The PDK used here is ASAP7 with modified .lib files: the timing, capacitance and power values were changed, while the .lef, .gds and wire RC files are unchanged. All results below are for the modified .lib, and differ from what the original PDK gives.

### src/rtl/gps_gen_pkg.sv
// rtl/gps_gen_pkg.sv - shared constants, state encoding and preset patterns for the GPS generator
//
// Contents:
//   DEF_CHIPS_PER_EPOCH / DEF_EPOCHS_PER_BIT / DEF_MSG_FIFO_DEPTH - default geometry
//   PRESET_*       - 8-bit looping message patterns, sent MSB first
//   nav_state_e    - message generator state encoding
//   preset_pattern - maps a 2-bit preset select onto its pattern
package gps_gen_pkg;

    localparam int DEF_CHIPS_PER_EPOCH = 1023;
    localparam int DEF_EPOCHS_PER_BIT  = 20;
    localparam int DEF_MSG_FIFO_DEPTH  = 8;

    localparam logic [7:0] PRESET_TLM   = 8'h8B;  // TLM preamble
    localparam logic [7:0] PRESET_ALT   = 8'hAA;
    localparam logic [7:0] PRESET_ONES  = 8'hFF;
    localparam logic [7:0] PRESET_ZEROS = 8'h00;

    typedef enum logic {
        ST_IDLE = 1'b0,
        ST_RUN  = 1'b1
    } nav_state_e;

    function automatic logic [7:0] preset_pattern(input logic [1:0] sel);
        logic [7:0] pat;
        case (sel)
            2'd0:    pat = PRESET_TLM;
            2'd1:    pat = PRESET_ALT;
            2'd2:    pat = PRESET_ONES;
            default: pat = PRESET_ZEROS;
        endcase
        return pat;
    endfunction

endpackage

### src/rtl/msg_bit_fifo.sv
// rtl/msg_bit_fifo.sv - depth-parameterised 1-bit FIFO with registered occupancy and flags
//
// Ports:
//   clk_i, rst_i  - clock, synchronous active-high reset (flushes the FIFO)
//   push_i        - write push_data_i this cycle
//   push_data_i   - bit to store
//   pop_i         - consume the head this cycle (ignored when empty)
//   pop_data_o    - current head bit
//   full_o        - registered: occupancy == DEPTH
//   empty_o       - registered: occupancy == 0
//   drop_o        - combinational: a push is being discarded this cycle
module msg_bit_fifo #(
    parameter int DEPTH = 8
) (
    input  logic clk_i,
    input  logic rst_i,
    input  logic push_i,
    input  logic push_data_i,
    input  logic pop_i,
    output logic pop_data_o,
    output logic full_o,
    output logic empty_o,
    output logic drop_o
);

    localparam int AW = $clog2(DEPTH);
    localparam int CW = AW + 1;

    logic [DEPTH-1:0] mem_q;
    logic [AW-1:0]    wr_ptr_q;
    logic [AW-1:0]    rd_ptr_q;
    logic [CW-1:0]    count_q;
    logic [CW-1:0]    count_d;
    logic             full_q;
    logic             empty_q;
    logic             do_push;
    logic             do_pop;

    // A pop frees a slot in the same cycle, so a push into a full FIFO is
    // still accepted when it coincides with a pop. A pop on an empty FIFO
    // does nothing, even if a push lands in the same cycle.
    always_comb begin
        do_pop  = pop_i && !empty_q;
        do_push = push_i && (!full_q || do_pop);
        count_d = count_q;
        if (do_push && !do_pop) begin
            count_d = count_q + CW'(1);
        end else if (do_pop && !do_push) begin
            count_d = count_q - CW'(1);
        end
    end

    always_ff @(posedge clk_i) begin
        if (rst_i) begin
            mem_q    <= '0;
            wr_ptr_q <= '0;
            rd_ptr_q <= '0;
            count_q  <= '0;
            full_q   <= 1'b0;
            empty_q  <= 1'b1;
        end else begin
            if (do_push) begin
                mem_q[wr_ptr_q] <= push_data_i;
                wr_ptr_q        <= wr_ptr_q + AW'(1);
            end
            if (do_pop) begin
                rd_ptr_q <= rd_ptr_q + AW'(1);
            end
            count_q <= count_d;
            full_q  <= (count_d == CW'(DEPTH));
            empty_q <= (count_d == '0);
        end
    end

    assign pop_data_o = mem_q[rd_ptr_q];
    assign full_o     = full_q;
    assign empty_o    = empty_q;
    assign drop_o     = push_i && full_q && !do_pop;

endmodule

### src/rtl/nav_msg_gen.sv
// rtl/nav_msg_gen.sv - navigation message bit source: chip/epoch counting and bit loading
//
// Ports:
//   clk_in, rst_in     - clock, synchronous active-high reset
//   ena_in             - chip strobe, one cycle per chip
//   msg_in             - live message bit
//   msg_valid_in       - push msg_in into the bit FIFO
//   use_msg_preset_in  - 1: preset pattern, 0: FIFO (sampled at bit load)
//   preset_sel_in      - preset pattern select (sampled at bit load)
//   msg_bit_out        - current data bit
//   bit_start_out      - pulse on the first chip of a new bit
//   epoch_out          - pulse on the first chip of every epoch
//   fifo_full_out      - FIFO full
//   fifo_empty_out     - FIFO empty
//   underrun_out       - sticky: a FIFO bit was needed while empty
//   overflow_out       - sticky: a push was dropped because the FIFO was full
module nav_msg_gen
    import gps_gen_pkg::*;
#(
    parameter int CHIPS_PER_EPOCH = DEF_CHIPS_PER_EPOCH,
    parameter int EPOCHS_PER_BIT  = DEF_EPOCHS_PER_BIT,
    parameter int FIFO_DEPTH      = DEF_MSG_FIFO_DEPTH
) (
    input  logic       clk_in,
    input  logic       rst_in,
    input  logic       ena_in,
    input  logic       msg_in,
    input  logic       msg_valid_in,
    input  logic       use_msg_preset_in,
    input  logic [1:0] preset_sel_in,
    output logic       msg_bit_out,
    output logic       bit_start_out,
    output logic       epoch_out,
    output logic       fifo_full_out,
    output logic       fifo_empty_out,
    output logic       underrun_out,
    output logic       overflow_out
);

    localparam int CHIP_W  = (CHIPS_PER_EPOCH > 1) ? $clog2(CHIPS_PER_EPOCH) : 1;
    localparam int EPOCH_W = (EPOCHS_PER_BIT > 1) ? $clog2(EPOCHS_PER_BIT) : 1;
    localparam logic [CHIP_W-1:0]  LAST_CHIP  = CHIP_W'(CHIPS_PER_EPOCH - 1);
    localparam logic [EPOCH_W-1:0] LAST_EPOCH = EPOCH_W'(EPOCHS_PER_BIT - 1);

    nav_state_e         state_q, state_d;
    logic [CHIP_W-1:0]  chip_q, chip_d;
    logic [EPOCH_W-1:0] epoch_q, epoch_d;
    logic [2:0]         idx_q, idx_d;
    logic               bit_q, bit_d;
    logic               bit_start_q, bit_start_d;
    logic               epoch_pulse_q, epoch_pulse_d;
    logic               underrun_q, underrun_d;
    logic               overflow_q, overflow_d;

    logic               load;
    logic [7:0]         pattern;
    logic               fifo_pop;
    logic               fifo_head;
    logic               fifo_full;
    logic               fifo_empty;
    logic               fifo_drop;

    msg_bit_fifo #(
        .DEPTH (FIFO_DEPTH)
    ) u_fifo (
        .clk_i       (clk_in),
        .rst_i       (rst_in),
        .push_i      (msg_valid_in),
        .push_data_i (msg_in),
        .pop_i       (fifo_pop),
        .pop_data_o  (fifo_head),
        .full_o      (fifo_full),
        .empty_o     (fifo_empty),
        .drop_o      (fifo_drop)
    );

    // The position is the index of the strobe just consumed. The first
    // strobe out of IDLE is position (0,0) and loads bit 0, so every bit
    // (including the first) spans exactly C*E strobes.
    always_comb begin
        state_d       = state_q;
        chip_d        = chip_q;
        epoch_d       = epoch_q;
        idx_d         = idx_q;
        bit_d         = bit_q;
        underrun_d    = underrun_q;
        load          = 1'b0;
        epoch_pulse_d = 1'b0;
        fifo_pop      = 1'b0;
        pattern       = preset_pattern(preset_sel_in);

        case (state_q)
            ST_IDLE: begin
                if (ena_in) begin
                    state_d       = ST_RUN;
                    chip_d        = '0;
                    epoch_d       = '0;
                    load          = 1'b1;
                    epoch_pulse_d = 1'b1;
                end
            end
            ST_RUN: begin
                if (ena_in) begin
                    if (chip_q == LAST_CHIP) begin
                        chip_d        = '0;
                        epoch_pulse_d = 1'b1;
                        if (epoch_q == LAST_EPOCH) begin
                            epoch_d = '0;
                            load    = 1'b1;
                        end else begin
                            epoch_d = epoch_q + EPOCH_W'(1);
                        end
                    end else begin
                        chip_d = chip_q + CHIP_W'(1);
                    end
                end
            end
            default: state_d = ST_IDLE;
        endcase

        bit_start_d = load;

        // Mode and preset select only matter here, so mid-bit changes wait
        // for the next load. idx only moves on preset loads and survives
        // mode switches.
        if (load) begin
            if (use_msg_preset_in) begin
                bit_d = pattern[3'd7 - idx_q];
                idx_d = idx_q + 3'd1;
            end else if (!fifo_empty) begin
                bit_d    = fifo_head;
                fifo_pop = 1'b1;
            end else begin
                bit_d      = 1'b0;
                underrun_d = 1'b1;
            end
        end
    end

    // Kept apart from the block above: fifo_drop depends on fifo_pop.
    assign overflow_d = overflow_q | fifo_drop;

    always_ff @(posedge clk_in) begin
        if (rst_in) begin
            state_q       <= ST_IDLE;
            chip_q        <= '0;
            epoch_q       <= '0;
            idx_q         <= '0;
            bit_q         <= 1'b0;
            bit_start_q   <= 1'b0;
            epoch_pulse_q <= 1'b0;
            underrun_q    <= 1'b0;
            overflow_q    <= 1'b0;
        end else begin
            state_q       <= state_d;
            chip_q        <= chip_d;
            epoch_q       <= epoch_d;
            idx_q         <= idx_d;
            bit_q         <= bit_d;
            bit_start_q   <= bit_start_d;
            epoch_pulse_q <= epoch_pulse_d;
            underrun_q    <= underrun_d;
            overflow_q    <= overflow_d;
        end
    end

    assign msg_bit_out    = bit_q;
    assign bit_start_out  = bit_start_q;
    assign epoch_out      = epoch_pulse_q;
    assign fifo_full_out  = fifo_full;
    assign fifo_empty_out = fifo_empty;
    assign underrun_out   = underrun_q;
    assign overflow_out   = overflow_q;

endmodule
### config.mk
export PLATFORM = asap7
export DESIGN_NAME = nav_msg_gen
export DESIGN_NICKNAME = d
export VERILOG_FILES = /design/src/rtl/gps_gen_pkg.sv /design/src/rtl/msg_bit_fifo.sv /design/src/rtl/nav_msg_gen.sv
export SDC_FILE = /design/constraint.sdc
export NUM_CORES = 1
export LEC_CHECK = 0
export ABC_CLOCK_PERIOD_IN_PS = 1232
export BUFFER_PORTS_ARGS = -buffer_cell BUFx4_ASAP7_75t_R
export CAP_MARGIN = 15
export CORE_MARGIN = 1
export CORE_UTILIZATION = 45
export CORNER = TC
export DETAILED_ROUTE_END_ITERATION = 10
export HOLD_SLACK_MARGIN = 12.0
export PLACE_DENSITY = 0.68
export SLEW_MARGIN = 20
export SYNTH_ARGS = -nofsm -noshare
export SYNTH_HDL_FRONTEND = slang
export SYNTH_HIERARCHICAL = 1
export SYNTH_MINIMUM_KEEP_SIZE = 0
export SYNTH_SLANG_ARGS = --single-unit
export TC_NLDM_LIB_FILES = /design/modified/asap7sc7p5t_AO_RVT_TT_nldm_211120.lib /design/modified/asap7sc7p5t_INVBUF_RVT_TT_nldm_220122.lib /design/modified/asap7sc7p5t_OA_RVT_TT_nldm_211120.lib /design/modified/asap7sc7p5t_SIMPLE_RVT_TT_nldm_211120.lib /design/modified/asap7sc7p5t_SEQ_RVT_TT_nldm_220123.lib
### constraint.sdc
# times in ps, capacitances in fF
create_clock -name clk_in -period 1232 [get_ports clk_in]
set_clock_uncertainty 15 [all_clocks]
set_input_delay 246.4 -clock clk_in [delete_from_list [all_inputs] [get_ports clk_in]]
set_output_delay 246.4 -clock clk_in [all_outputs]
set_load 3 [all_outputs]
### asap7_excerpts/config.mk
# Excerpt of asap7/config.mk
# The design's config.mk overrides what is set with ?=.
export DONT_USE_CELLS          = *x1p*_ASAP7* *xp*_ASAP7*
export DONT_USE_CELLS          += SDF* ICG*
export MIN_ROUTING_LAYER       ?= M2
export MIN_CLK_ROUTING_LAYER   ?= M4
export MAX_ROUTING_LAYER       ?= M7
### asap7_excerpts/tech.lef
# Excerpt of asap7/lef/asap7_tech_1x_201209.lef
LAYER M1
  TYPE ROUTING ;
  DIRECTION VERTICAL ;
  PITCH 0.036 ;
  WIDTH 0.018 ;
END M1
LAYER M2
  TYPE ROUTING ;
  DIRECTION HORIZONTAL ;
  WIDTH 0.018 ;
  PITCH 0.045 0.036 ;
END M2
LAYER M3
  TYPE ROUTING ;
  DIRECTION VERTICAL ;
  PITCH 0.036 ;
  WIDTH 0.018 ;
END M3
LAYER M4
  TYPE ROUTING ;
  DIRECTION HORIZONTAL ;
  PITCH 0.048 ;
  WIDTH 0.024 ;
END M4
LAYER M5
  TYPE ROUTING ;
  DIRECTION VERTICAL ;
  PITCH 0.048 ;
  WIDTH 0.024 ;
END M5
LAYER M6
  TYPE ROUTING ;
  DIRECTION HORIZONTAL ;
  PITCH 0.064 ;
  WIDTH 0.032 ;
END M6
LAYER M7
  TYPE ROUTING ;
  DIRECTION VERTICAL ;
  PITCH 0.064 ;
  WIDTH 0.032 ;
  TYPE ROUTING ;
  DIRECTION VERTICAL ;
END M7
# Excerpt of asap7/lef/asap7sc7p5t_28_R_1x_220121a.lef
SITE asap7sc7p5t
  CLASS CORE ;
  SIZE 0.054 BY 0.270 ;
END asap7sc7p5t
### asap7_excerpts/setRC.tcl
# Excerpt of asap7/setRC.tcl
# Resistance in kohm and capacitance in fF, per um of wire. Final timing uses extracted values instead.
set_layer_rc -layer M2 -resistance 4.62311E-02 -capacitance 1.84542E-01
set_layer_rc -layer M3 -resistance 3.63251E-02 -capacitance 1.53955E-01
set_layer_rc -layer M4 -resistance 2.03083E-02 -capacitance 1.89434E-01
set_layer_rc -layer M5 -resistance 1.93005E-02 -capacitance 1.71593E-01
set_layer_rc -layer M6 -resistance 1.18619E-02 -capacitance 1.76146E-01
set_layer_rc -layer M7 -resistance 1.25311E-02 -capacitance 1.47030E-01
set_wire_rc -signal -resistance 3.23151E-02 -capacitance 1.73323E-01
set_wire_rc -clock -resistance 5.13971E-02 -capacitance 1.44549E-01
### asap7_excerpts/modified/cells.lib
/* modified .lib (not the original values) */
/* Excerpt of the modified library that the flow read. It holds, for a selection of cell families,
   the type with the most total area after synthesis of the first run. Some cells of the worst setup
   path after synthesis of the first run are included. Some of that path's arcs have their delay
   table, with only the index points near the path's slews and loads. Further tables are examples,
   with their first few index points only. All files have the units and conditions of the first.
   Everything else is left out. */
/* /design/modified/asap7sc7p5t_AO_RVT_TT_nldm_211120.lib (modified) */
library (asap7sc7p5t_AO_RVT_TT_nldm_211120) {
  delay_model : table_lookup;
  capacitive_load_unit (1,ff);
  leakage_power_unit : "1pW";
  time_unit : "1ps";
  voltage_unit : "1V";
  nom_voltage : 0.7;
  lu_table_template (delay_template_7x7_x1) {
    variable_1 : input_net_transition;
    variable_2 : total_output_net_capacitance;
  }
  cell (AO21x1_ASAP7_75t_R) {
    area : 0.08748;
    leakage_power () {
      value : 60.6665;
    }
    pin (Y) {
      direction : output;
      function : "(A1 * A2) + (B)";
      max_capacitance : 46.08;
      timing () {
        related_pin : "A1";
        timing_sense : positive_unate;
        timing_type : combinational;
        cell_rise (delay_template_7x7_x1) {
          index_1 ("5, 10");
          index_2 ("0.72, 1.44, 2.88");
          values ( \
            "22.3819, 26.7749, 34.7574", \
            "23.8691, 28.26, 36.2352" \
          );
        }
      }
    }
    pin (A1) {
      direction : input;
      capacitance : 0.717272;
    }
    pin (A2) {
      direction : input;
      capacitance : 0.735326;
    }
    pin (B) {
      direction : input;
      capacitance : 0.736251;
    }
  }
}
/* /design/modified/asap7sc7p5t_INVBUF_RVT_TT_nldm_220122.lib (modified) */
library (asap7sc7p5t_INVBUF_RVT_TT_nldm_211120) {
  lu_table_template (delay_template_7x7_x1) {
    variable_1 : input_net_transition;
    variable_2 : total_output_net_capacitance;
  }
  cell (BUFx2_ASAP7_75t_R) {
    area : 0.0729;
    leakage_power () {
      value : 102.319;
    }
    pin (Y) {
      direction : output;
      function : "A";
      max_capacitance : 92.16;
      timing () {
        related_pin : "A";
        timing_sense : positive_unate;
        timing_type : combinational;
        cell_rise (delay_template_7x7_x1) {
          index_1 ("5, 10");
          index_2 ("1.44, 2.88, 5.76");
          values ( \
            "25.0231, 29.9223, 38.7506", \
            "27.6498, 32.446, 41.4361" \
          );
        }
      }
    }
    pin (A) {
      direction : input;
      capacitance : 0.518251;
    }
  }
  cell (INVx1_ASAP7_75t_R) {
    area : 0.04374;
    leakage_power () {
      value : 26.6026;
    }
    pin (Y) {
      direction : output;
      function : "!A";
      max_capacitance : 46.08;
      timing () {
        related_pin : "A";
        timing_sense : negative_unate;
        timing_type : combinational;
        cell_rise (delay_template_7x7_x1) {
          index_1 ("5, 10");
          index_2 ("0.72, 1.44, 2.88");
          values ( \
            "11.1896, 15.9428, 25.2323", \
            "14.093, 18.8178, 28.0469" \
          );
        }
      }
    }
    pin (A) {
      direction : input;
      capacitance : 0.750113;
    }
  }
}
/* /design/modified/asap7sc7p5t_OA_RVT_TT_nldm_211120.lib (modified) */
library (asap7sc7p5t_OA_RVT_TT_nldm_211120) {
  lu_table_template (delay_template_7x7_x1) {
    variable_1 : input_net_transition;
    variable_2 : total_output_net_capacitance;
  }
  cell (OA211x2_ASAP7_75t_R) {
    area : 0.11664;
    leakage_power () {
      value : 102.99;
    }
    pin (Y) {
      direction : output;
      function : "(A1 * B * C) + (A2 * B * C)";
      max_capacitance : 92.16;
    }
    pin (A1) {
      direction : input;
      capacitance : 0.47833;
    }
    pin (A2) {
      direction : input;
      capacitance : 0.50657;
    }
    pin (B) {
      direction : input;
      capacitance : 0.385936;
    }
    pin (C) {
      direction : input;
      capacitance : 0.396365;
    }
  }
  cell (OAI21x1_ASAP7_75t_R) {
    area : 0.11664;
    pin (Y) {
      direction : output;
      function : "(!A1 * !A2) + (!B)";
      max_capacitance : 46.08;
      timing () {
        related_pin : "A2";
        timing_sense : negative_unate;
        timing_type : combinational;
        cell_rise (delay_template_7x7_x1) {
          index_1 ("40, 80, 160");
          index_2 ("2.88, 5.76, 11.52");
          values ( \
            "33.49, 47.2738, 74.2001", \
            "42.6278, 58.9254, 87.1144", \
            "55.7927, 75.7957, 109.701" \
          );
        }
      }
    }
    pin (A1) {
      direction : input;
      capacitance : 1.09015;
    }
    pin (A2) {
      direction : input;
      capacitance : 0.933447;
    }
    pin (B) {
      direction : input;
      capacitance : 1.22568;
    }
  }
}
/* /design/modified/asap7sc7p5t_SIMPLE_RVT_TT_nldm_211120.lib (modified) */
library (asap7sc7p5t_SIMPLE_RVT_TT_nldm_211120) {
  lu_table_template (delay_template_7x7_x1) {
    variable_1 : input_net_transition;
    variable_2 : total_output_net_capacitance;
  }
  power_lut_template (power_template_7x7_x1) {
    variable_1 : input_transition_time;
    variable_2 : total_output_net_capacitance;
  }
  cell (AND3x1_ASAP7_75t_R) {
    area : 0.08748;
    leakage_power () {
      value : 65.494;
    }
    pin (Y) {
      direction : output;
      function : "(A * B * C)";
      max_capacitance : 46.08;
      timing () {
        related_pin : "B";
        timing_sense : positive_unate;
        timing_type : combinational;
        cell_rise (delay_template_7x7_x1) {
          index_1 ("40, 80, 160");
          index_2 ("2.88, 5.76");
          values ( \
            "70.7181, 91.3991", \
            "81.1332, 102.125", \
            "95.5667, 116.695" \
          );
        }
      }
      internal_power () {
        related_pin : "C";
        rise_power (power_template_7x7_x1) {
          index_1 ("5, 10, 20");
          index_2 ("0.72, 1.44, 2.88");
          values ( \
            "0.0605744, 0.0632167, 0.0660568", \
            "0.0585824, 0.0611037, 0.0639607", \
            "0.0556458, 0.0579334, 0.0593526" \
          );
        }
      }
    }
    pin (A) {
      direction : input;
      capacitance : 0.790272;
    }
    pin (B) {
      direction : input;
      capacitance : 0.74104;
    }
    pin (C) {
      direction : input;
      capacitance : 0.740069;
    }
  }
  cell (AND4x1_ASAP7_75t_R) {
    area : 0.10206;
    pin (Y) {
      direction : output;
      function : "(A * B * C * D)";
      max_capacitance : 46.08;
      timing () {
        related_pin : "B";
        timing_sense : positive_unate;
        timing_type : combinational;
        cell_rise (delay_template_7x7_x1) {
          index_1 ("40, 80");
          index_2 ("0.72, 1.44, 2.88");
          values ( \
            "62.0056, 69.3028, 81.2357", \
            "73.1517, 80.6208, 93.1949" \
          );
        }
      }
    }
    pin (A) {
      direction : input;
      capacitance : 0.796791;
    }
    pin (B) {
      direction : input;
      capacitance : 0.740378;
    }
    pin (C) {
      direction : input;
      capacitance : 0.736067;
    }
    pin (D) {
      direction : input;
      capacitance : 0.760824;
    }
  }
  cell (NAND2x1_ASAP7_75t_R) {
    area : 0.08748;
    leakage_power () {
      value : 76.6378;
    }
    pin (Y) {
      direction : output;
      function : "(!A) + (!B)";
      max_capacitance : 46.08;
      timing () {
        related_pin : "B";
        timing_sense : negative_unate;
        timing_type : combinational;
        cell_fall (delay_template_7x7_x1) {
          index_1 ("20, 40, 80");
          index_2 ("2.88, 5.76");
          values ( \
            "32.1197, 47.0339", \
            "41.9325, 59.286", \
            "54.3369, 77.9225" \
          );
        }
      }
      internal_power () {
        related_pin : "B";
        rise_power (power_template_7x7_x1) {
          index_1 ("5, 10");
          index_2 ("0.72, 1.44, 2.88");
          values ( \
            "0.199712, 0.207656, 0.214091", \
            "0.191855, 0.198079, 0.205279" \
          );
        }
      }
    }
    pin (A) {
      direction : input;
      capacitance : 1.00008;
    }
    pin (B) {
      direction : input;
      capacitance : 1.00023;
    }
  }
  cell (NOR2x1_ASAP7_75t_R) {
    area : 0.08748;
    leakage_power () {
      value : 49.2377;
    }
    pin (Y) {
      direction : output;
      function : "(!A * !B)";
      max_capacitance : 46.08;
      timing () {
        related_pin : "A";
        timing_sense : negative_unate;
        timing_type : combinational;
        cell_rise (delay_template_7x7_x1) {
          index_1 ("5, 10");
          index_2 ("0.72, 1.44");
          values ( \
            "16.3332, 21.2707", \
            "18.9793, 23.9558" \
          );
        }
      }
    }
    pin (A) {
      direction : input;
      capacitance : 1.06144;
    }
    pin (B) {
      direction : input;
      capacitance : 1.07821;
    }
  }
  cell (OR3x1_ASAP7_75t_R) {
    area : 0.08748;
    leakage_power () {
      value : 60.2598;
    }
    pin (Y) {
      direction : output;
      function : "(A) + (B) + (C)";
      max_capacitance : 46.08;
    }
    pin (A) {
      direction : input;
      capacitance : 0.757132;
    }
    pin (B) {
      direction : input;
      capacitance : 0.707919;
    }
    pin (C) {
      direction : input;
      capacitance : 0.708285;
    }
  }
  cell (OR4x2_ASAP7_75t_R) {
    area : 0.11664;
    pin (Y) {
      direction : output;
      function : "(A) + (B) + (C) + (D)";
      max_capacitance : 92.16;
      timing () {
        related_pin : "D";
        timing_sense : positive_unate;
        timing_type : combinational;
        cell_fall (delay_template_7x7_x1) {
          index_1 ("40, 80");
          index_2 ("1.44, 2.88, 5.76");
          values ( \
            "85.3194, 93.0979, 105.306", \
            "94.5455, 102.471, 114.888" \
          );
        }
      }
    }
    pin (A) {
      direction : input;
      capacitance : 0.760643;
    }
    pin (B) {
      direction : input;
      capacitance : 0.706019;
    }
    pin (C) {
      direction : input;
      capacitance : 0.701855;
    }
    pin (D) {
      direction : input;
      capacitance : 0.724145;
    }
  }
  cell (XNOR2x2_ASAP7_75t_R) {
    area : 0.16038;
    leakage_power () {
      value : 115.903;
    }
    pin (Y) {
      direction : output;
      function : "(A * B) + (!A * !B)";
      max_capacitance : 92.16;
      timing () {
        related_pin : "A";
        timing_sense : positive_unate;
        timing_type : combinational;
        when : "B";
        cell_rise (delay_template_7x7_x1) {
          index_1 ("5, 10, 20");
          index_2 ("1.44, 2.88");
          values ( \
            "27.4832, 32.1214", \
            "28.9323, 33.5699", \
            "31.7538, 36.376" \
          );
        }
      }
    }
    pin (A) {
      direction : input;
      capacitance : 1.21582;
    }
    pin (B) {
      direction : input;
      capacitance : 1.17544;
    }
  }
}
/* /design/modified/asap7sc7p5t_SEQ_RVT_TT_nldm_220123.lib (modified) */
library (asap7sc7p5t_SEQ_RVT_TT_nldm_220123) {
  lu_table_template (delay_template_7x7) {
    variable_1 : input_net_transition;
    variable_2 : total_output_net_capacitance;
  }
  power_lut_template (passive_power_template_7x1) {
    variable_1 : input_transition_time;
  }
  cell (DFFHQNx1_ASAP7_75t_R) {
    area : 0.2916;
    leakage_power () {
      value : 101.084;
    }
    pin (QN) {
      direction : output;
      function : "IQN";
      max_capacitance : 46.08;
      timing () {
        related_pin : "CLK";
        timing_sense : non_unate;
        timing_type : rising_edge;
        cell_fall (delay_template_7x7) {
          index_1 ("5, 10");
          index_2 ("2.88, 5.76");
          values ( \
            "69.555, 84.218", \
            "71.6061, 86.2696" \
          );
        }
      }
    }
    pin (CLK) {
      direction : input;
      capacitance : 0.469989;
      internal_power () {
        when : "(!D * !QN)";
        fall_power (passive_power_template_7x1) {
          index_1 ("5, 10");
          values ( \
            "0.648436, 0.644558" \
          );
        }
      }
    }
    pin (D) {
      direction : input;
      capacitance : 0.553234;
    }
    ff (IQN,IQNN) {
      clocked_on : "CLK";
      next_state : "!D";
    }
  }
}
Results with the modified .lib:
# Use of the excerpt's cells after synthesis of the first run
synth_cell_usage:
  columns: ["cell", "count", "area_um2"]
  rows:
  - ["DFFHQNx1", 44, 12.830]
  - ["AND3x1", 24, 2.100]
  - ["NAND2x1", 23, 2.012]
  - ["OA211x2", 15, 1.750]
  - ["XNOR2x2", 10, 1.604]
  - ["INVx1", 36, 1.575]
  - ["OR3x1", 16, 1.400]
  - ["AO21x1", 13, 1.137]
  - ["AND4x1", 6, 0.612]
  - ["NOR2x1", 6, 0.525]
  - ["OAI21x1", 4, 0.467]
  - ["BUFx2", 6, 0.437]
  - ["OR4x2", 2, 0.233]
  - ["types not in the excerpt (19)", 55, 6.051]
  - ["all cells", 260, 32.732]

# Cell delays on the worst setup path before layout of the first run
# Ideal clock, no wire load.
synth_launch:
  path_kind: "reg2reg"
  launch_clk_at_ps: 0.0
synth_path_arcs:
  columns: ["cell", "arc", "edges", "in_slew_ps", "load_cap_fF", "arc_delay_ps", "t_out_ps"]
  rows:
  - ["DFFHQNx1", "CLK->QN", "rise->fall", 0.0, 3.24, 69.3, 69.3]
  - ["OR4x1", "B->Y", "fall->fall", 43.9, 0.60, 69.7, 139.0]
  - ["OR5x2", "D->Y", "fall->fall", 22.4, 5.01, 115.1, 254.1]
  - ["OAI21x1", "A2->Y", "fall->rise", 55.2, 6.23, 53.9, 308.1]
  - ["AND3x1", "B->Y", "rise->rise", 78.4, 3.56, 85.7, 393.7]
  - ["NAND2x1", "B->Y", "rise->fall", 65.7, 4.53, 62.2, 455.9]
  - ["OR4x2", "D->Y", "fall->fall", 77.3, 4.58, 109.2, 565.1]
  - ["NAND2x2", "B->Y", "fall->rise", 48.2, 4.07, 50.0, 615.1]
  - ["AND4x1", "B->Y", "rise->rise", 58.8, 0.69, 66.9, 682.0]
  - ["OR3x2", "B->Y", "rise->rise", 26.6, 0.55, 34.0, 716.1]
synth_path_end:
  arrival_ps: 716.1
  t_required_ps: 1193.0
  slack_ps: 477.0

Results with the modified .lib:
==> results of run 1 <==
sequential cells by signal (all words and copies together), names as in the netlist:
signal           flops
u_fifo/count_q       4
u_fifo/rd_ptr_q      3
epoch_out            1
overflow_out         1
epoch_q              5
msg_bit_out          1
chip_q              10
underrun_out         1
u_fifo/wr_ptr_q      3
u_fifo/empty_o       1
state_q              1
u_fifo/full_o        1
u_fifo/mem_q         8
bit_start_out        1
idx_q                3
final cells by class:
type / instances / area (sq um)
timing repair buffer: 14 / 1.43
clock buffer: 7 / 0.598
sequential: 44 / 12.8
multi-input combinational: 168 / 17.3
fill: 366 / 35.3
inverter: 37 / 1.65
tap: 62 / 1.81
report_power, final:
group	leakage, nW	total [mW]	switching (mW)	internal (mW)
clock	0.460	0.0194	0.0129	0.00649
combinational	13.6	0.0110	0.00622	0.00473
sequential	4.28	0.0512	0.00174	0.0495
logic make-up after synthesis:
family	synth area share, %
flops	39.2
simple gates	31.8
buf+inv	7.88
compound gates	15.7
xor+xnor	5.39
routing by layer:
metal  GRT usage [%]  share of wire (%)
M5              1.45                2.5
M2              11.5                 43
M7                 0                  0
M3              11.8                 50
M6                 0                  0
M4              1.76                4.4
critical path: stages, from the launching register on:
cell	delay, ps
DFFHQNx1	89
OR4x1	72
OR5x2	118
OAI21x1	58
AND3x1	91
NAND2x1	71
OR4x2	113
NAND2x2	54
AND4x1	69
OR3x2	35
stage by stage:
stage	power, mW	setup WS (ps)	cells	instance area (sq um)
2_1_floorplan	0.0625	477	260	32.7
3_3_place_gp	0.0643	452	325	35.0
3_5_place_dp	0.0644	444	325	35.0
4_1_cts	0.0820	435	332	35.6
5_1_grt	0.0838	410	332	35.6
6_report	0.0815	431	332	35.6
worst min path at each step:
| stage | end | slack [ps] | depth (start not counted) |
|---|---|---|---|
| global route | overflow_out | 80 | 2 |
| finish | overflow_out | 74 | 2 |
| CTS | overflow_out | 74 | 2 |
| detailed placement | overflow_out | 75 | 2 |
| global placement | overflow_out | 75 | 2 |
| floorplan | epoch_q[4] | 79 | 2 |
cell usage after synthesis:
cell	instances
NAND3x1	1
OR3x1	16
BUFx2	6
AND3x1	24
XNOR2x2	10
BUFx6f	1
BUFx3	4
AOI211x1	1
AND2x6	1
AND4x1	6
OR2x2	4
DFFHQNx1	44
XOR2x2	1
AND3x4	1
AOI21x1	2
OR4x1	3
AND2x2	11
OA211x2	15
NOR2x1	6
OR5x1	3
AO21x1	13
INVx1	36
OR4x2	2
NAND2x2	3
INVx3	1
AO32x2	2
NAND2x1	23
OA21x2	11
AND5x1	3
OR3x2	1
OR5x2	1
OAI21x1	4
==> flow_summary.ini, run 1 <==
[setup_path]
ff2ff_path_depth = 9
arrival_ps = 855
crit_fanout = 7
worstSetupStartpoint = chip_q[1]
crit_required_ps = 1285
critPathLaunchType = register
crit_type = register to register
reg2reg_from = chip_q[1]
cp-endpoint = u_fifo/empty_o
critPathCaptureType = register
reg2reg_slack_ps = 431
timing.rr.end = u_fifo/empty_o

[layout]
final_nets = 278
final_cell_mix = DFFHQNx1 (44), INVx1 (36), AND3x1 (24)
areaGrowthSynthToFinish_pct = 8.86
antenna_cells = 0
final_core_util_pct = 50.2
final_common_cell = DFFHQNx1
drive_gt1_share_pct = 31.5

[synth]
yosysSeqAreaShare_pct = 39.2
synthTopCellsByArea = DFFHQNx1 (39%), AND3x1 (6.4%), NAND2x1 (6.1%), OA211x2 (5.3%), XNOR2x2 (4.9%)
postSynthCellCount = 260
avgSynthCellArea_sq_um = 0.126
yosysWarnings = 33
synth_area_sq_um = 32.7
synth_top_area_share_pct = 39.2
synth.distinct_cells = 32
synth_top_area_cell = DFFHQNx1
syn_nets = 268
synth-seq-cells = 44

[global_route]
grt_pass1_vias = 2024
grt_overflow = 0
grt_pass1_wl_um = 811
grt_start_max_net_pins = 19
grt_use_total_pct = 5.49

[timing]
hold_viol = 0
maxSlewViolCount = 0
max_clock_freq_ghz = 1.25
holdWs_ps = 73.6
relSlewSlack_pct = 36.9
final-setup-viol-count = 0
worst_slew_pin_slew_ps = 202
fin_tns_setup_ps = 0
fin_crit_ps = 801
min_period_over_period_pct = 65.0
grt_setup_unrepaired = no

[run_status]
outcome = completed

[clocking]
clockBufferDepth = 2
post_cts_resized = 0
cts_num_sinks = 44
clk_pin_slew_ps = 54
clk_latency_ps = 81
cts_setup_buffers = 0
clock-root-buffer = BUFx2
ctsHoldBuffers = 0
cts_tree = done
htree_levels = 2
cts_made_buffers = 5

[hold_path]
worstHoldStart = overflow_out
min_path_type = register to register

[floorplan]
core-area_sq_um = 71.0
rows = 31
ios = 15
die-height_um = 10.5
die_w_um = 10.5
initial_core_util_pct = 46.1
dieArea_sq_um = 111

[drt]
antenna_left = 0
wl_per_cell_um = 1.42
wl_m4_um = 21
postRouteWirelength_um = 472
dr.pass1.iters = 4
wl_m2_um = 203
dr_wl_m3_um = 235
via_per_inst = 6.36
drc_errors = 0
via_count = 2111
initialDrtViolationCount = 50

[placed_design]
routabilityCongestion = 0.526
hpwl_um = 355
port_buffers = 14

[job]
cap_violations = 0

[pwr]
powerDensity_nw_per_um2 = 2290
ir_worst_vdd_mv = 0.485
leakagePower_nw = 18.4
Power figures use the tool's default switching activity.
==> run 2: changes to the inputs <==
--- a/config.mk
+++ b/config.mk
@@ -5,7 +5,7 @@
 export SDC_FILE = /design/constraint.sdc
 export NUM_CORES = 1
 export LEC_CHECK = 0
-export ABC_CLOCK_PERIOD_IN_PS = 1232
+export ABC_CLOCK_PERIOD_IN_PS = 695
 export BUFFER_PORTS_ARGS = -buffer_cell BUFx4_ASAP7_75t_R
 export CAP_MARGIN = 15
 export CORE_MARGIN = 1
@@ -13,7 +13,7 @@
 export CORNER = TC
 export DETAILED_ROUTE_END_ITERATION = 10
 export HOLD_SLACK_MARGIN = 12.0
-export PLACE_DENSITY = 0.68
+export PLACE_DENSITY = 0.7
 export SLEW_MARGIN = 20
 export SYNTH_ARGS = -nofsm -noshare
 export SYNTH_HDL_FRONTEND = slang
==> constraint.sdc (replaced) <==
# times in ps, capacitances in fF
create_clock -name clk_in -period 695 [get_ports clk_in]
set_clock_uncertainty 15 [all_clocks]
set_input_delay 139 -clock clk_in [delete_from_list [all_inputs] [get_ports clk_in]]
set_output_delay 139 -clock clk_in [all_outputs]
set_load 3 [all_outputs]
Results with the modified .lib:
==> flow_summary.ini, run 2 (same netlist as run 1, synthesis figures left out) <==
[drt]
postRouteWirelength_um = 478
dr_wl_m3_um = 238
wl_m4_um = 26
wl_per_cell_um = 1.42
drc_errors = 0
initialDrtViolationCount = 43
dr.pass1.iters = 2
via_count = 2154
antenna_left = 0
wl_m2_um = 200
via_per_inst = 6.39

[clocking]
cts_made_buffers = 5
cts_num_sinks = 44
post_cts_resized = 0
htree_levels = 2
ctsHoldBuffers = 0
cts_tree = done
cts_setup_buffers = 0
clk_pin_slew_ps = 56
clock-root-buffer = BUFx2
clockBufferDepth = 2
clk_latency_ps = 83

[timing]
final-setup-viol-count = 0
max_clock_freq_ghz = 1.49
grt_setup_unrepaired = no
relSlewSlack_pct = 38.5
worst_slew_pin_slew_ps = 197
maxSlewViolCount = 0
min_period_over_period_pct = 96.4
fin_crit_ps = 670
setup_slack_ps = 25.2
hold_viol = 0

[pwr]
powerDensity_nw_per_um2 = 3990
leakagePower_nw = 19.0
ir_worst_vdd_mv = 1.01

[setup_path]
arrival_ps = 723
critPathCaptureType = register
crit_fanout = 4
max_stage_delay_ps = 101
cp_slowest_cell = OR4x2
crit_path_frequent_cell = NAND2x2
path_cells = OR4x1 > OR5x2 > OAI21x1 > AND3x4 > NAND2x2 > OR4x2 > NAND2x2 > AND4x1 > OR3x2
crit_required_ps = 748
critPathLaunchType = register
crit_type = register to register

[layout]
final_common_cell = DFFHQNx1
largest_reg_flops = 10
final_cells = 337
design_area_sq_um = 36.2
final_nets = 282
areaGrowthSynthToFinish_pct = 10.5
drive_gt1_share_pct = 33.5
reg_top3 = chip_q: 10 flops, u_fifo/mem_q: 8 flops, epoch_q: 5 flops
final_core_util_pct = 51.0
antenna_cells = 0
final_cell_mix = DFFHQNx1 (44), INVx1 (36), AND3x1 (23)
regMostFlops = chip_q

[floorplan]
die-height_um = 10.5
die_w_um = 10.5
ios = 15
core-area_sq_um = 71.0
initial_core_util_pct = 46.1
dieArea_sq_um = 111
rows = 31

[run_status]
outcome = completed

[global_route]
grt_pass1_vias = 2024
grt_overflow = 0
grt_start_max_net_pins = 19
grt_pass1_wl_um = 830
grt_use_total_pct = 5.57

[placed_design]
port_buffers = 14
hpwl_um = 358
dpl_cell_area_sq_um = 35.6
routabilityCongestion = 0.538
dpl.cell_count = 329
post-place-ws_ps = 38.2

[hold_path]
min_path_type = register to register

[job]
cap_violations = 0
run 2: layout make-up:
cell class                 instances  area, sq um
timing repair buffer              18         1.78
fill                             350         34.8
clock buffer                       6        0.481
inverter                          37         1.65
clock inverter                     2        0.117
tap                               62         1.81
multi-input combinational        168         17.5
sequential                        44         12.8
run 2: metrics by stage:
step,total power [mW],hold WS [ps],setup TNS (ps)
after detailed placement,0.115,74.8,0
final,0.144,74.1,0
after global placement,0.115,75.0,0
after CTS,0.145,74.9,0
after global routing,0.148,78.5,0
after floorplan,0.111,79.1,-20.7
run 2: layer usage:
metal	track usage (%)	up-vias	share of wire, %
M7	0	-	0
M6	0	0	0
M5	1.34	0	2.5
M4	1.76	18	5.4
M3	11.6	76	50
M2	12.2	1147	42
M1	-	913	-
run 2: final timing paths:
| path | from | endpoint | slack [ps] | depth (start not counted) |
|---|---|---|---|---|
| setup reg to reg | chip_q[1] | u_fifo/empty_o | 25 | 9 |
| setup / recovery | chip_q[1] | u_fifo/empty_o | 25 | 9 |
| hold reg to reg | overflow_out | overflow_out | 74 | 2 |
| hold / removal | overflow_out | overflow_out | 74 | 2 |
run 2: report_power, final:
part	switching (mW)	internal [mW]
combinational	0.0112	0.00862
sequential	0.00318	0.0877
clock	0.0238	0.00967
run 2: critical path: cells and delay by family, from the launching register on:
| family | cells | cell delay [ps] |
|---|---|---|
| flops | 1 | 89 |
| compound gates | 1 | 27 |
| simple gates | 8 | 523 |
==> run 3: changes to the inputs <==
--- a/config.mk
+++ b/config.mk
@@ -5,7 +5,7 @@
 export SDC_FILE = /design/constraint.sdc
 export NUM_CORES = 1
 export LEC_CHECK = 0
-export ABC_CLOCK_PERIOD_IN_PS = 695
+export ABC_CLOCK_PERIOD_IN_PS = 786
 export BUFFER_PORTS_ARGS = -buffer_cell BUFx4_ASAP7_75t_R
 export CAP_MARGIN = 15
 export CORE_MARGIN = 1
@@ -13,7 +13,7 @@
 export CORNER = TC
 export DETAILED_ROUTE_END_ITERATION = 10
 export HOLD_SLACK_MARGIN = 12.0
-export PLACE_DENSITY = 0.7
+export PLACE_DENSITY = 0.68
 export SLEW_MARGIN = 20
 export SYNTH_ARGS = -nofsm -noshare
 export SYNTH_HDL_FRONTEND = slang
==> constraint.sdc (replaced) <==
# times in ps, capacitances in fF
create_clock -name clk_in -period 786 [get_ports clk_in]
set_clock_uncertainty 15 [all_clocks]
set_input_delay 157.2 -clock clk_in [delete_from_list [all_inputs] [get_ports clk_in]]
set_output_delay 157.2 -clock clk_in [all_outputs]
set_load 3 [all_outputs]
Results with the modified .lib:
==> flow_summary.ini, run 3 (same netlist as run 1, synthesis figures left out) <==
[timing]
setup_slack_ps = 30.5
worst_slew_pin_slew_ps = 197
fin_tns_setup_ps = 0
maxSlewViolCount = 0
fin_crit_ps = 755
final-setup-viol-count = 0
grt_setup_unrepaired = no
relSlewSlack_pct = 38.5
holdWs_ps = 74.8
hold_viol = 0
max_clock_freq_ghz = 1.32
min_period_over_period_pct = 96.1

[layout]
antenna_cells = 0
final_common_cell = DFFHQNx1
final_cell_mix = DFFHQNx1 (44), INVx1 (36), AND3x1 (24)
areaGrowthSynthToFinish_pct = 9.13
drive_gt1_share_pct = 32.0
largest_reg_flops = 10
regMostFlops = chip_q
fill_cells = 394
final_nets = 279
reg_top3 = chip_q: 10 flops, u_fifo/mem_q: 8 flops, epoch_q: 5 flops

[drt]
wl_m4_um = 26
dr_wl_m3_um = 243
initialDrtViolationCount = 24
drc_errors = 0
wl_per_cell_um = 1.44
antenna_left = 0
dr.pass1.iters = 2
via_per_inst = 6.42
wl_m2_um = 198
via_count = 2144
postRouteWirelength_um = 481

[pwr]
powerDensity_nw_per_um2 = 3580
clkPwrFrac_pct = 23.5
total_power_uw = 128
p_comb_share_pct = 13.6
leakagePower_nw = 18.4
ir_worst_vdd_mv = 0.711
p_int_uw = 93.7
seqPwrFrac_pct = 62.9
power_switching_uw = 34.0
sw_frac_of_total_pct = 26.6

[global_route]
grt_use_total_pct = 5.37
grt_start_max_net_pins = 19
grt_pass1_wl_um = 800
grt_pass1_vias = 1943
grt_overflow = 0

[clocking]
post_cts_resized = 0
htree_levels = 2
cts_made_buffers = 5
cts_setup_buffers = 0
clock-root-buffer = BUFx2
cts_tree = done
clk_pin_slew_ps = 57
cts_num_sinks = 44
clk_latency_ps = 84
clockBufferDepth = 2
ctsHoldBuffers = 0

[floorplan]
die-height_um = 10.5
core-area_sq_um = 71.0
dieArea_sq_um = 111
rows = 31
initial_core_util_pct = 46.1
ios = 15
die_w_um = 10.5

[placed_design]
port_buffers = 14
routabilityCongestion = 0.534
hpwl_um = 357
post-place-ws_ps = 37.6

[setup_path]
max_stage_delay_ps = 118
critPathCaptureType = register
critPathLaunchType = register
crit_fanout = 6
crit_type = register to register
path_cells = OR4x1 > OR5x2 > OAI21x1 > AND3x1 > NAND2x1 > OR4x2 > NAND2x2 > AND4x1 > OR3x2
crit_required_ps = 841
cp_slowest_cell = OR5x2
arrival_ps = 810

[job]
cap_violations = 0

[hold_path]
min_path_type = register to register

[run_status]
outcome = completed
## run 3: cell type report
cell class                      count  area, sq um  share of cell area [%]
Multi-Input combinational cell    168         17.3                    48.5
Sequential cell                    44         12.8                    35.9
Tap cell                           62         1.81                    5.06
Inverter                           37         1.65                    4.61
Clock buffer                        6        0.481                    1.35
Timing Repair Buffer               15         1.52                    4.24
Clock inverter                      2        0.117                   0.327
## run 3: layer usage
metal  vias to the layer above  global-route usage (%)  share of wire (%)
M1                         907                       -                  -
M2                        1139                    11.6                 41
M3                          81                    11.1                 51
M4                          17                    1.87                5.4
M5                           0                    1.45                2.5
M6                           0                       0                  0
M7                           -                       0                  0
## run 3: path summary, 6_finish.rpt
| check | start | end | slack, ps | depth (start not counted) |
|---|---|---|---|---|
| setup / recovery | chip_q[1] | u_fifo/empty_o | 31 | 9 |
| hold / removal | overflow_out | overflow_out | 75 | 2 |
| setup reg to reg | chip_q[1] | u_fifo/empty_o | 31 | 9 |
| hold reg to reg | overflow_out | overflow_out | 75 | 2 |
## run 3: power by group through the flow
| stage | Clock, mW | Sequential (mW) | Combinational, mW |
|---|---|---|---|
| after detailed placement | 0 | 0.0838 | 0.0173 |
| after floorplan | 0 | 0.0827 | 0.0152 |
| after global placement | 0 | 0.0837 | 0.0173 |
| after global routing | 0.0320 | 0.0806 | 0.0182 |
| after CTS | 0.0303 | 0.0804 | 0.0174 |
| final | 0.0300 | 0.0804 | 0.0174 |
## run 3: stage by stage
stage | instance area, sq um | util, % | std cells
5_1_grt | 35.7 | 50.3 | 334
2_1_floorplan | 32.7 | - | 260
4_1_cts | 35.7 | 50.3 | 334
3_5_place_dp | 35.1 | 49.5 | 326
6_report | 35.7 | 50.3 | 334
3_3_place_gp | 35.1 | 49.5 | 326
## run 3: critical path: cells and delay by family, from the launching register on
kind | cells | cell delay, ps
AO/OA/AOI/OAI | 1 | 29
AND/OR/NAND/NOR | 8 | 607
flip-flops | 1 | 89
